<file path="src/rtl/comp_3in_2out_pkg.sv">
// ---------------------------------------------------------------------------
// comp_3in_2out_pkg
// Shared constants for the min-sum check-node datapath of the GF(257) 4x24
// LDPC decoder: the position encoding reported with the minimum and the
// default magnitude width used by the check-node units.
// ---------------------------------------------------------------------------
package comp_3in_2out_pkg;

  // Default magnitude width of the check-node datapath.
  localparam int CN_WIDTH = 8;

  // Position encoding of the selected minimum. Code 3 is never produced.
  localparam logic [1:0] IDX_IN1 = 2'd0;
  localparam logic [1:0] IDX_IN2 = 2'd1;
  localparam logic [1:0] IDX_IN3 = 2'd2;

endpackage : comp_3in_2out_pkg

</file>
<file path="src/rtl/comp_3in_2out_comp2.sv">
// ---------------------------------------------------------------------------
// comp2
// Combinational two-operand unsigned compare. Returns the smaller and larger
// operand and a flag saying which operand was taken as the smaller one.
// Equal operands resolve to the first operand.
//
// Ports:
//   a   in  WIDTH  first operand (wins ties)
//   b   in  WIDTH  second operand
//   lo  out WIDTH  min(a, b)
//   hi  out WIDTH  max(a, b)
//   sel out 1      1 when b is strictly smaller than a (lo came from b)
// ---------------------------------------------------------------------------
module comp2
  import comp_3in_2out_pkg::*;
#(
  parameter int WIDTH = CN_WIDTH
) (
  input  logic [WIDTH-1:0] a,
  input  logic [WIDTH-1:0] b,
  output logic [WIDTH-1:0] lo,
  output logic [WIDTH-1:0] hi,
  output logic             sel
);

  // Strict less-than so that a tie keeps the first operand as lo.
  assign sel = (b < a);
  assign lo  = sel ? b : a;
  assign hi  = sel ? a : b;

endmodule : comp2

</file>
<file path="src/rtl/comp_3in_2out.sv">
// ---------------------------------------------------------------------------
// comp_3in_2out
// Three-input minimum / sub-minimum selector with one register stage.
// Returns the smallest input, the second-smallest input and the position of
// the smallest. On ties the lower position wins the minimum, and the
// sub-minimum then equals the minimum.
//
// Ports:
//   clk       in  1      system clock, rising edge
//   rst       in  1      asynchronous active-high reset
//   in_valid  in  1      qualifies in_1..in_3
//   in_1      in  WIDTH  magnitude, position 0
//   in_2      in  WIDTH  magnitude, position 1
//   in_3      in  WIDTH  magnitude, position 2
//   min_v     out WIDTH  registered minimum
//   submin_v  out WIDTH  registered second-smallest value
//   min_idx   out 2      registered position of min_v (0..2)
//   out_valid out 1      one-cycle pulse per accepted input set
// ---------------------------------------------------------------------------
module comp_3in_2out
  import comp_3in_2out_pkg::*;
#(
  parameter int WIDTH = CN_WIDTH
) (
  input  logic             clk,
  input  logic             rst,
  input  logic             in_valid,
  input  logic [WIDTH-1:0] in_1,
  input  logic [WIDTH-1:0] in_2,
  input  logic [WIDTH-1:0] in_3,
  output logic [WIDTH-1:0] min_v,
  output logic [WIDTH-1:0] submin_v,
  output logic [1:0]       min_idx,
  output logic             out_valid
);

  // Stage 1: order the first pair.
  logic [WIDTH-1:0] pair_lo, pair_hi;
  logic             pair_sel;

  comp2 #(.WIDTH(WIDTH)) u_pair (
    .a  (in_1),
    .b  (in_2),
    .lo (pair_lo),
    .hi (pair_hi),
    .sel(pair_sel)
  );

  // Stage 2: pair minimum against in_3. in_3 only wins when strictly smaller,
  // which keeps the first-occurrence rule for the minimum.
  logic [WIDTH-1:0] top_lo, top_hi;
  logic             top_sel;

  comp2 #(.WIDTH(WIDTH)) u_top (
    .a  (pair_lo),
    .b  (in_3),
    .lo (top_lo),
    .hi (top_hi),
    .sel(top_sel)
  );

  // Stage 3: when the pair minimum survives, the runner-up is the smaller of
  // the pair maximum and in_3 (tie resolved to the pair maximum; the value is
  // the same either way).
  logic [WIDTH-1:0] res_lo, res_hi;
  logic             res_sel;

  comp2 #(.WIDTH(WIDTH)) u_resolve (
    .a  (pair_hi),
    .b  (in_3),
    .lo (res_lo),
    .hi (res_hi),
    .sel(res_sel)
  );

  // The overall maximum and its origin are not needed by the check node.
  logic unused_resolve;
  assign unused_resolve = ^{res_hi, res_sel};

  logic [WIDTH-1:0] min_d, submin_d;
  logic [1:0]       idx_d;

  always_comb begin
    // NOTE: every output of a combinational block gets a default first so no
    // path can leave it unassigned and infer a latch.
    min_d    = top_lo;
    submin_d = res_lo;
    idx_d    = pair_sel ? IDX_IN2 : IDX_IN1;
    if (top_sel) begin
      // in_3 is the new minimum; the old pair minimum is now second.
      submin_d = top_hi;
      idx_d    = IDX_IN3;
    end
  end

  // Output register stage. Data registers load only on valid input and hold
  // otherwise; out_valid simply follows in_valid by one cycle.
  always_ff @(posedge clk or posedge rst) begin
    if (rst) begin
      // NOTE: sequential state uses non-blocking assignments so every register
      // samples pre-edge values regardless of statement order.
      min_v     <= '0;
      submin_v  <= '0;
      min_idx   <= IDX_IN1;
      out_valid <= 1'b0;
    end else begin
      out_valid <= in_valid;
      if (in_valid) begin
        min_v    <= min_d;
        submin_v <= submin_d;
        min_idx  <= idx_d;
      end
    end
  end

endmodule : comp_3in_2out

</file>
<file path="config.mk">
export PLATFORM = ihp-sg13g2
export DESIGN_NAME = comp_3in_2out
export DESIGN_NICKNAME = d
export VERILOG_FILES = /design/src/rtl/comp_3in_2out_pkg.sv /design/src/rtl/comp_3in_2out_comp2.sv /design/src/rtl/comp_3in_2out.sv
export SDC_FILE = /design/constraint.sdc
export NUM_CORES = 1
export LEC_CHECK = 0
export ABC_AREA = 0
export BUFFER_PORTS_ARGS = -buffer_cell sg13g2_buf_4
export CAP_MARGIN = 20
export CORE_UTILIZATION = 62
export CTS_BUF_LIST = sg13g2_buf_4
export CTS_CLUSTER_DIAMETER = 200
export CTS_CLUSTER_SIZE = 6
export DETAILED_ROUTE_END_ITERATION = 10
export PLACE_DENSITY = 0.9
export SLEW_MARGIN = 5
export SYNTH_ARGS = -nofsm -noshare
export SYNTH_HDL_FRONTEND = slang
export SYNTH_SLANG_ARGS = --single-unit
</file>
<file path="constraint.sdc">
create_clock -name clk -period 3.8 [get_ports clk]
set_input_delay 0.57 -clock clk [delete_from_list [all_inputs] [get_ports clk]]
set_output_delay 0.57 -clock clk [all_outputs]
set_load 0.05 [all_outputs]
</file>
==> results of run 1 <==
metal layers:
metal | part of all wire (%) | wire [um] | GRT usage, % | vias up
Metal1 | - | - | - | 1021
Metal2 | 53 | 3600 | 22.1 | 857
Metal3 | 44 | 2990 | 12.9 | 44
Metal4 | 2.8 | 192 | 0 | 0
Metal5 | 0 | 0 | 0 | -
logic make-up (layout without fill, tap and decap cells):
group / Yosys count / count (layout) / share of synthesized area, %
and+or+nand+nor: 119 / 119 / 32.4
AOI/OAI and AO/OA: 79 / 79 / 25.6
buffers and inverters: 32 / 81 / 6.91
DFF: 19 / 19 / 28.8
muxes: 11 / 11 / 6.29
worst register-to-register path: cells and delay by family (launching register included):
kind             cells  stage delay [ps]
flip-flops           1              200
AO/OA/AOI/OAI        1               70
AND/OR/NAND/NOR      1               80
registers in the layout, indices dropped and copies added, names as in the netlist:
| signal | count |
|---|---|
| min_idx | 2 |
| min_v | 8 |
| out_valid | 1 |
| submin_v | 8 |
stage by stage:
step	setup WS, ps	util (%)	instances	area, um^2
3_3_place_gp	876	78.9	303	3840
5_1_grt	710	80.5	309	3920
6_report	902	80.5	309	3920
2_1_floorplan	1640	-	260	3230
3_5_place_dp	743	78.9	303	3840
4_1_cts	939	80.5	309	3920
layout by cell type, fill, tap and decap left out, drive strengths merged, types with 5 or more instances in the layout:
cell	netlist	layout
buf	12	60
o21ai	27	27
nand2	27	27
nand2b	25	25
nor2	23	23
a21oi	22	22
inv	20	21
dfrbpq	19	19
nor2b	16	16
a221oi	11	11
a22oi	11	11
mux2	11	11
a21o	8	8
nor3	6	6
or2	5	5
worst paths after layout:
| path | endpoint | cells past startpoint | startpoint | slack, ps |
|---|---|---|---|---|
| hold / removal | submin_v[7] | 2 | submin_v[7] | 300 |
| hold reg to reg | submin_v[7] | 2 | submin_v[7] | 300 |
| setup / recovery | submin_v[1] | 14 | in_1[3] | 900 |
| min in group asynchronous | out_valid | 2 | rst | 720 |
| max in group asynchronous | min_v[6] | 3 | rst | 2810 |
| setup reg to reg | submin_v[2] | 2 | submin_v[2] | 3330 |
power by group through the flow:
stage          clock [W]  sequential (W)  combinational (W)
2_1_floorplan          0        0.000382           0.000113
3_3_place_gp           0        0.000327           0.000252
3_5_place_dp           0        0.000329           0.000255
4_1_cts        0.0000932        0.000327           0.000258
5_1_grt         0.000102        0.000329           0.000278
6_report       0.0000915        0.000326           0.000257
Yosys cell counts (all sizes together):
| master | number | share of area (%) |
|---|---|---|
| nand2 | 27 | 6.1 |
| o21ai | 27 | 7.6 |
| nand2b | 25 | 7.4 |
| nor2 | 23 | 5.2 |
| a21oi | 22 | 6.2 |
| inv | 20 | 3.4 |
| dfrbpq | 19 | 29 |
| nor2b | 16 | 4.6 |
| buf | 12 | 3.5 |
| a221oi | 11 | 4.9 |
| a22oi | 11 | 3.7 |
| mux2 | 11 | 6.3 |
| a21o | 8 | 3.1 |
| nor3 | 6 | 1.7 |
| or2 | 5 | 1.5 |
| and2 | 4 | 1.1 |
| nor4 | 4 | 1.7 |
| nand3 | 3 | 0.84 |
| nand4 | 2 | 0.67 |
| and3 | 1 | 0.39 |
| and4 | 1 | 0.45 |
| nand3b | 1 | 0.39 |
| or4 | 1 | 0.45 |
final cells by class:
type	instances	area (um^2)
Timing Repair Buffer	55	726
Inverter	20	109
Sequential cell	19	931
Clock inverter	1	5.44
Multi-Input combinational cell	209	2080
Fill cell	229	947
Clock buffer	5	72.6
==> impl_metrics.csv, run 1 <==
group,metric,value,unit
run_status,status,"complete, no violations",
detailed_routing,ant_nets,0,
yosys,postSynthAreaPerCell,12.4,um^2
yosys,ys_seq_elements,19,
global_route,antenna_found_initial,0,
worst_hold_path,holdCritPathClass,"reg2reg",
timing,fmax,0.345,GHz
timing,max_slew.worst_pin.slew,425,ps
timing,finalCriticalPeriod,2900,ps
cts,clock_latency,180,ps
cells_and_area,drive_gt1_share,18.8,%
detailed_routing,wl,6.78,mm
setup_path,critPathMaxStageDelay,390,ps
yosys,syn-cell-area,3230,um^2
floorplan,dieArea,11500,um^2
cells_and_area,area_growth,21.3,%
power_and_ir_drop,switching_share,30.7,%
setup_path,critPathMostFrequentCell,"a221oi_1",
floorplan,start_util,66.4,%
placed_design,gp_congestion,0.478,
setup_path,slowest_stage,"a221oi_1",
setup_path,cp_top_family,"compound AO/OA/AOI/OAI gates",
detailed_routing,drt_iter0_drc,132,
cts,cts_buffers,5,
cts,cts_setup_buffers,0,
detailed_routing,first_pass_iters,4,
cts,cts.repair.resized,0,
timing,maxSlewHeadroom,83.1,%
floorplan,fp-row-count,18,
setup_path,crit_fanout,8,
global_route,grt_pass1_vias,1832,
timing,setup_violations,0,
power_and_ir_drop,p_per_area,172,nW/um^2
global_route,grt_max_degree,9,
detailed_routing,drc,0,
setup_path,crit_type,"in2reg",
power_and_ir_drop,power_switching,0.000207,W
cts,cts_tree,"done",
yosys,synth_nets,287,
yosys,yosysWarnings,1,
yosys,ys_types,30,
flow_run,max_cap_viol_count,0,
cells_and_area,antennaDiodeCount,0,
placed_design,hpwl,5.54,mm
floorplan,dieHeight,107,um
setup_path,startpoint_type,"input pin",
timing,finalCritPeriodShare,76.3,%
floorplan,core,4870,um^2
cts,cts_root_buf,"buf_4",
setup_path,required,3870,ps
detailed_routing,vias,1922,
cts,hold_buffers,0,
timing,final-max-slew-violation-count,0,
timing,whs,297,ps
detailed_routing,post_drt_wl_per_cell,21.9,um
power_and_ir_drop,p_int,0.000467,W
timing,setup_tns,0,ps
global_route,gr-usage-all-layers,8.49,%
setup_path,path_cells,"buf_4, nor2b_1, a221oi_1, a221oi_1, o21ai_1, mux2_1, a22oi_1, a221oi_1, buf_1, buf_1, nand2b_1, o21ai_1, a21o_1, a22oi_1",
power_and_ir_drop,clkPwrFrac,13.6,%
cts,clock_path_buffers,2,
cts,clk_pin_slew,40,ps
global_route,grt_first_pass_wirelength,11.0,mm
timing,clock_skew,0,ps
cts,cts_sinks,19,
yosys,syn_inst,260,
timing,report.final.hold_viol_count,0,
power_and_ir_drop,ir_drop,0.860,mV
cells_and_area,fin_nets,337,
setup_path,critPathCaptureType,"flip-flop",
power_and_ir_drop,combPwrFrac,38.1,%
global_route,overflow,0,
floorplan,fp.dieW,107,um
power_and_ir_drop,p_leak,82.8,nW
setup_path,critPathBufInv,3,
timing,drv_fanout,0,
placed_design,place.port_buffers,45,
detailed_routing,vias_per_cell,6.22,
yosys,synth_seq_area_share,28.8,%
cts,cts_max_level,2,
floorplan,io_pins,46,
setup_path,critical_path_arrival,2970,ps
floorplan,tap_cells,0,
timing,rsz0062_at_grt,"no",
power_and_ir_drop,total_power,0.000675,W
power_and_ir_drop,p_seq_share,48.3,%
No activity file was read; power rests on OpenSTA's default activity.
==> inputs of run 2 (changes only) <==
--- a/config.mk
+++ b/config.mk
@@ -5,15 +5,15 @@
 export SDC_FILE = /design/constraint.sdc
 export NUM_CORES = 1
 export LEC_CHECK = 0
-export ABC_AREA = 0
+export ABC_AREA = 1
 export BUFFER_PORTS_ARGS = -buffer_cell sg13g2_buf_4
 export CAP_MARGIN = 20
-export CORE_UTILIZATION = 62
+export CORE_UTILIZATION = 51
 export CTS_BUF_LIST = sg13g2_buf_4
 export CTS_CLUSTER_DIAMETER = 200
 export CTS_CLUSTER_SIZE = 6
 export DETAILED_ROUTE_END_ITERATION = 10
-export PLACE_DENSITY = 0.9
+export PLACE_DENSITY = 0.8
 export SLEW_MARGIN = 5
 export SYNTH_ARGS = -nofsm -noshare
 export SYNTH_HDL_FRONTEND = slang
==> constraint.sdc (replaced) <==
create_clock -name clk -period 2.6 [get_ports clk]
set_input_delay 0.39 -clock clk [delete_from_list [all_inputs] [get_ports clk]]
set_output_delay 0.39 -clock clk [all_outputs]
set_load 0.05 [all_outputs]
==> run 2 against run 1 <==
Compared with the run above: critical path depth increased by 10; power increased by 41%; sequential power increased by 44%; global-route usage decreased by 1.8 points; via count decreased by 14%; largest cell class unchanged; routed wire length decreased by 16%; synthesized area decreased by 10%.
==> impl_metrics.csv, run 2 <==
group,metric,value,unit
cts,clock_latency,180,ps
global_route,grt_max_degree,9,
setup_path,startpoint_type,"input pin",
cts,cts_max_level,2,
setup_path,critPathMostFrequentCell,"nand2_2",
global_route,overflow,0,
timing,maxSlewHeadroom,83.7,%
yosys,synth_nets,281,
floorplan,fp.dieW,110,um
yosys,synth_most_common_cell,"nand2_1",
detailed_routing,first_pass_iters,4,
timing,report.final.hold_viol_count,0,
detailed_routing,metal4_length,56,um
worst_hold_path,holdPathStages,1,
yosys,synthTopCellsByCount,"nand2_1 (91), inv_1 (31), nand3_1 (26)",
cells_and_area,antennaDiodeCount,0,
timing,drv_fanout,0,
floorplan,io_pins,46,
setup_path,path_cells,"buf_4, inv_2, nor2_2, nor2_1, nand2_1, nand2_2, nand2_2, nand2_2, nand2_2, nand2_2, nand2_2, nand2_2, buf_2, buf_2, o21ai_1, inv_1, a22oi_1, nand2_2, nand2_1, nand2_2, buf_1, a21oi_1, nand2_1, nand2_1",
cells_and_area,drive_gt1_share,26.2,%
worst_hold_path,holdCritPathClass,"in2reg",
yosys,synth_area_leaders,"dfrbpq_1 (32%), nand2_1 (23%), nand3_1 (8.1%)",
timing,rsz0062_at_grt,"no",
yosys,syn-cell-area,2900,um^2
cts,cts_setup_buffers,0,
timing,finalCriticalPeriod,2260,ps
timing,setup_violations,0,
yosys,synth_seq_area_share,32.1,%
timing,setup_tns,0,ps
cells_and_area,fin_nets,337,
detailed_routing,ant_nets,0,
detailed_routing,drt_iter0_drc,86,
yosys,synth_top_area_cell,"dfrbpq_1",
yosys,ys_types,23,
global_route,grt_pass1_vias,1682,
detailed_routing,wl,5.69,mm
cts,cts_buffers,5,
floorplan,dieHeight,110,um
floorplan,start_util,53.9,%
placed_design,place.port_buffers,45,
setup_path,critPathBufInv,6,
detailed_routing,post_drt_wl_per_cell,18.4,um
floorplan,tap_cells,0,
timing,clock_skew,0,ps
setup_path,crit_fanout,8,
setup_path,crit_type,"in2reg",
power_and_ir_drop,p_per_area,264,nW/um^2
placed_design,hpwl,4.75,mm
timing,max_slew.worst_pin.slew,408,ps
floorplan,core,5380,um^2
power_and_ir_drop,ir_drop,4.70,mV
cts,cts_tree,"done",
timing,final-max-slew-violation-count,0,
cts,hold_buffers,0,
timing,finalCritPeriodShare,86.8,%
setup_path,required,2670,ps
worst_hold_path,min_to,"out_valid",
detailed_routing,drc,0,
placed_design,gp_congestion,0.492,
yosys,synth_top_area_share,32.1,%
setup_path,critPathMaxStageDelay,220,ps
detailed_routing,dr_wl_metal3,2.65,mm
cts,cts_root_buf,"buf_4",
cts,clk_pin_slew,40,ps
yosys,ys_seq_elements,19,
setup_path,r2r_slack,2170,ps
setup_path,critical_path_arrival,2330,ps
worst_hold_path,min_from,"in_valid",
setup_path,critPathCaptureType,"flip-flop",
floorplan,dieArea,12200,um^2
setup_path,slowest_stage,"o21ai_1",
cells_and_area,final_util,67.2,%
global_route,antenna_found_initial,0,
cells_and_area,reg.largest.list,"min_v x8, submin_v x8, min_idx x2",
yosys,postSynthAreaPerCell,11.4,um^2
setup_path,cp_top_family,"simple AND/OR/NAND/NOR gates",
cts,cts.repair.resized,0,
global_route,grt_first_pass_wirelength,9.30,mm
cells_and_area,area_growth,24.6,%
yosys,syn_inst,254,
detailed_routing,vias,1660,
timing,fmax,0.443,GHz
setup_path,r2r-end,"submin_v[7]",
yosys,ys.flop_type,"dfrbpq_1",
global_route,gr-usage-all-layers,6.69,%
floorplan,fp-row-count,19,
detailed_routing,drt-metal2-wl,2.99,mm
run_status,status,"complete, no violations",
cts,cts_sinks,19,
yosys,yosysWarnings,1,
setup_path,reg2regPathDepth,2,
cells_and_area,final_cell_mix,"nand2_1 (91), buf_4 (51), inv_1 (32)",
cts,clock_path_buffers,2,
flow_run,max_cap_viol_count,0,
setup_path,rr_startpoint,"submin_v[7]",
detailed_routing,vias_per_cell,5.37,
cells_and_area,final_common_cell,"nand2_1",
power_and_ir_drop,p_leak,129,nW
-- run 2: cell count changes after synthesis, moves of 4 or more --
| cell | before | now |
|---|---|---|
| a21oi_2 | 0 | 4 |
| inv_1 | 20 | 31 |
| a221oi_1 | 11 | 0 |
| nand2_1 | 27 | 91 |
| nand3_1 | 3 | 26 |
| o21ai_1 | 27 | 13 |
| mux2_1 | 9 | 0 |
| a21oi_1 | 22 | 9 |
| nand2b_1 | 23 | 3 |
| nor2b_1 | 15 | 1 |
| nor3_1 | 6 | 1 |
| nor2_1 | 23 | 10 |
| nand2_2 | 0 | 19 |
| a21o_1 | 8 | 2 |
-- run 2: per-layer routing --
layer	vias to the layer above	share of wire [%]	global-route usage [%]
Metal1	933	-	-
Metal2	712	52	16.3
Metal3	15	47	11.1
Metal4	0	0.98	0
Metal5	-	0	0
-- run 2: worst max path at each step --
stage,start,endpoint,slack (ps),cells past startpoint
2_1_floorplan,in_1[0],submin_v[0],630,26
3_3_place_gp,in_1[0],submin_v[3],240,24
3_5_place_dp,in_1[0],submin_v[3],180,24
4_1_cts,in_1[0],submin_v[3],370,24
5_1_grt,in_1[0],submin_v[2],140,24
6_report,in_1[2],submin_v[3],340,24
-- run 2: cell families (layout without fill, tap and decap cells) --
| family | after synthesis | in the layout | synth area share, % |
|---|---|---|---|
| AND/OR/NAND/NOR | 155 | 155 | 43.6 |
| buffers and inverters | 42 | 97 | 10.8 |
| AO/OA/AOI/OAI | 38 | 38 | 13.5 |
| flip-flops | 19 | 19 | 32.1 |
-- run 2: report_power, final --
part / switching, W / internal, W
Combinational: 0.000218 / 0.000130
Sequential: 0.0000172 / 0.000452
Clock: 0.0000636 / 0.0000717
Total: 0.000299 / 0.000653
-- run 2: cell type report --
cell class / count / area [um^2]
clock buffer: 5 / 72.6
clock inverter: 1 / 5.44
fill: 304 / 1760
inverter: 34 / 198
multi-input combinational: 193 / 1660
sequential: 19 / 931
timing repair buffer: 57 / 751
-- run 2: stage by stage --
stage               hold WS, ps  instances  power (W)  instance area [um^2]  setup WS [ps]
finish                      296        309   0.000953                  3610            344
global route                280        309    0.00100                  3610            139
CTS                         291        309   0.000959                  3610            369
detailed placement          286        303   0.000821                  3540            178
global placement            285        303   0.000815                  3540            235
floorplan                   416        254   0.000707                  2900            627
==> inputs of run 3 (changes only) <==
--- a/config.mk
+++ b/config.mk
@@ -9,7 +9,7 @@
 export BUFFER_PORTS_ARGS = -buffer_cell sg13g2_buf_4
 export CAP_MARGIN = 20
 export CORE_UTILIZATION = 51
-export CTS_BUF_LIST = sg13g2_buf_4
+export CTS_BUF_LIST = sg13g2_buf_8
 export CTS_CLUSTER_DIAMETER = 200
 export CTS_CLUSTER_SIZE = 6
 export DETAILED_ROUTE_END_ITERATION = 10
==> run 3 against run 2 <==
Compared with the run above: critical path depth unchanged; fmax decreased by 2.3%; clock power increased by 61%; flip-flop and latch count unchanged; first-iteration DRC count decreased by 9.3%; clock-buffer cell count unchanged; global-route usage unchanged; power increased by 8.8%; routed wire length increased by 0.44%; sequential share of layout area decreased by 0.32 points; non-clock buffer count unchanged; critical path type unchanged.
==> impl_metrics.csv, run 3 (synthesis results as in run 2) <==
group,metric,value,unit
cells_and_area,area_growth,26.1,%
detailed_routing,first_pass_iters,4,
floorplan,fp.dieW,110,um
cts,clock_path_buffers,2,
flow_run,max_cap_viol_count,0,
global_route,grt_first_pass_wirelength,9.34,mm
timing,final-max-slew-violation-count,0,
setup_path,crit_type,"in2reg",
global_route,grt_max_degree,9,
timing,finalCriticalPeriod,2310,ps
floorplan,core,5380,um^2
cts,cts_buffers,5,
power_and_ir_drop,p_seq_share,45.4,%
global_route,top_usage_layer,"Metal2",
floorplan,dieHeight,110,um
power_and_ir_drop,power_switching,0.000311,W
cells_and_area,final_cell_mix,"nand2_1 (91), buf_4 (46), inv_1 (32)",
cts,cts_tree,"done",
setup_path,critical_path_arrival,2330,ps
placed_design,hpwl,4.75,mm
timing,rsz0062_at_grt,"no",
cells_and_area,regArea,931,um^2
cts,clk_pin_slew,30,ps
timing,clock_skew,0,ps
timing,max_slew.worst_pin.slew,408,ps
placed_design,place_area,3540,um^2
power_and_ir_drop,ir_drop,1.34,mV
power_and_ir_drop,p_per_area,283,nW/um^2
timing,setup_tns,0,ps
power_and_ir_drop,clkPwrFrac,21.0,%
power_and_ir_drop,combPwrFrac,33.6,%
detailed_routing,vias,1658,
global_route,overflow,0,
global_route,grtUsagemetal4,0,%
cells_and_area,final_common_cell,"nand2_1",
global_route,metal3_usage,11.0,%
cts,cts_sinks,19,
setup_path,critPathMostFrequentCell,"nand2_2",
placed_design,gp_congestion,0.492,
setup_path,required,2620,ps
run_status,status,"complete, no violations",
timing,setup_violations,0,
global_route,grt_pass1_vias,1679,
power_and_ir_drop,switching_share,30.0,%
setup_path,critPathCaptureType,"flip-flop",
cells_and_area,drive_gt1_share,26.2,%
floorplan,io_pins,46,
setup_path,crit_path_start,"in_1[2]",
cts,cts_setup_buffers,0,
placed_design,place.port_buffers,45,
detailed_routing,drt_iter0_drc,78,
global_route,antenna_found_initial,0,
detailed_routing,post_drt_wl_per_cell,18.5,um
setup_path,startpoint_type,"input pin",
cells_and_area,multi_input_area,1660,um^2
floorplan,start_util,53.9,%
cells_and_area,final_area,3660,um^2
cts,cts_root_buf,"buf_8",
cells_and_area,fillers,295,
power_and_ir_drop,p_leak,129,nW
floorplan,tap_cells,0,
cts,clock_latency,140,ps
worst_hold_path,holdCritPathClass,"reg2reg",
global_route,grt_use_metal2,16.4,%
setup_path,path_cells,"buf_4, inv_2, nor2_2, nor2_1, nand2_1, nand2_2, nand2_2, nand2_2, nand2_2, nand2_2, nand2_2, nand2_2, buf_2, buf_2, o21ai_1, inv_1, a22oi_1, nand2_2, nand2_1, nand2_2, buf_1, a21oi_1, nand2_1, nand2_1",
cells_and_area,antennaDiodeCount,0,
detailed_routing,wl,5.72,mm
setup_path,critPathMaxStageDelay,220,ps
timing,maxSlewHeadroom,83.7,%
detailed_routing,vias_per_cell,5.37,
timing,fmax,0.433,GHz
cts,cts.repair.resized,0,
timing,finalCritPeriodShare,88.8,%
cells_and_area,reg.largest.list,"min_v x8, submin_v x8, min_idx x2",
detailed_routing,drc,0,
floorplan,fp-row-count,19,
timing,report.final.hold_viol_count,0,
setup_path,slowest_stage,"o21ai_1",
setup_path,crit_fanout,8,
worst_hold_path,min_from,"min_v[0]",
cts,hold_buffers,0,
detailed_routing,ant_nets,0,
power_and_ir_drop,total_power,0.00104,W
cells_and_area,fin_nets,337,
setup_path,rr_startpoint,"submin_v[7]",
power_and_ir_drop,p_int,0.000725,W
floorplan,dieArea,12200,um^2
global_route,gr-usage-all-layers,6.69,%
timing,drv_fanout,0,
cts,cts_max_level,2,
[run 3: final timing paths]
check | to | slack [ps] | depth (start not counted)
min in group asynchronous | min_v[7] | 540 | 2
worst min-delay path | min_v[0] | 290 | 2
worst min register to register | min_v[0] | 290 | 2
worst max register to register | submin_v[7] | 2170 | 2
max in group asynchronous | min_v[0] | 1550 | 4
worst max-delay path | submin_v[3] | 290 | 24
[run 3: worst max-delay path: cells and delay by family]
family	cells	cell delay, ps
buf+inv	6	630
simple gates	15	850
compound gates	3	430
[run 3: final cells by class]
| cell class | instances | area share [%] |
|---|---|---|
| Sequential cell | 19 | 25.4 |
| Multi-Input combinational cell | 193 | 45.3 |
| Clock buffer | 5 | 3.22 |
| Clock inverter | 1 | 0.149 |
| Inverter | 34 | 5.40 |
| Timing Repair Buffer | 57 | 20.5 |
[run 3: power by group through the flow]
| stage | combinational, W | sequential (W) | clock (W) |
|---|---|---|---|
| 2_1_floorplan | 0.000157 | 0.000549 | 0 |
| 3_3_place_gp | 0.000343 | 0.000472 | 0 |
| 3_5_place_dp | 0.000347 | 0.000473 | 0 |
| 4_1_cts | 0.000349 | 0.000472 | 0.000221 |
| 5_1_grt | 0.000380 | 0.000474 | 0.000233 |
| 6_report | 0.000348 | 0.000471 | 0.000218 |
[run 3: layer usage]
metal   vias to the layer above  part of all wire (%)  wire (um)
Metal2                      709                    53       3020
Metal3                       15                    46       2640
Metal1                      934                     -          -
Metal4                        0                  0.98         56
Metal5                        -                     0          0
[run 3: through the flow]
stage / std cells / setup WS [ps] / hold slack [ps] / util (%)
6_report: 309 / 292 / 293 / 68.0
5_1_grt: 309 / 80.7 / 303 / 68.0
4_1_cts: 309 / 317 / 296 / 68.0
3_5_place_dp: 303 / 178 / 286 / 65.8
3_3_place_gp: 303 / 235 / 285 / 65.8
2_1_floorplan: 254 / 627 / 416 / -
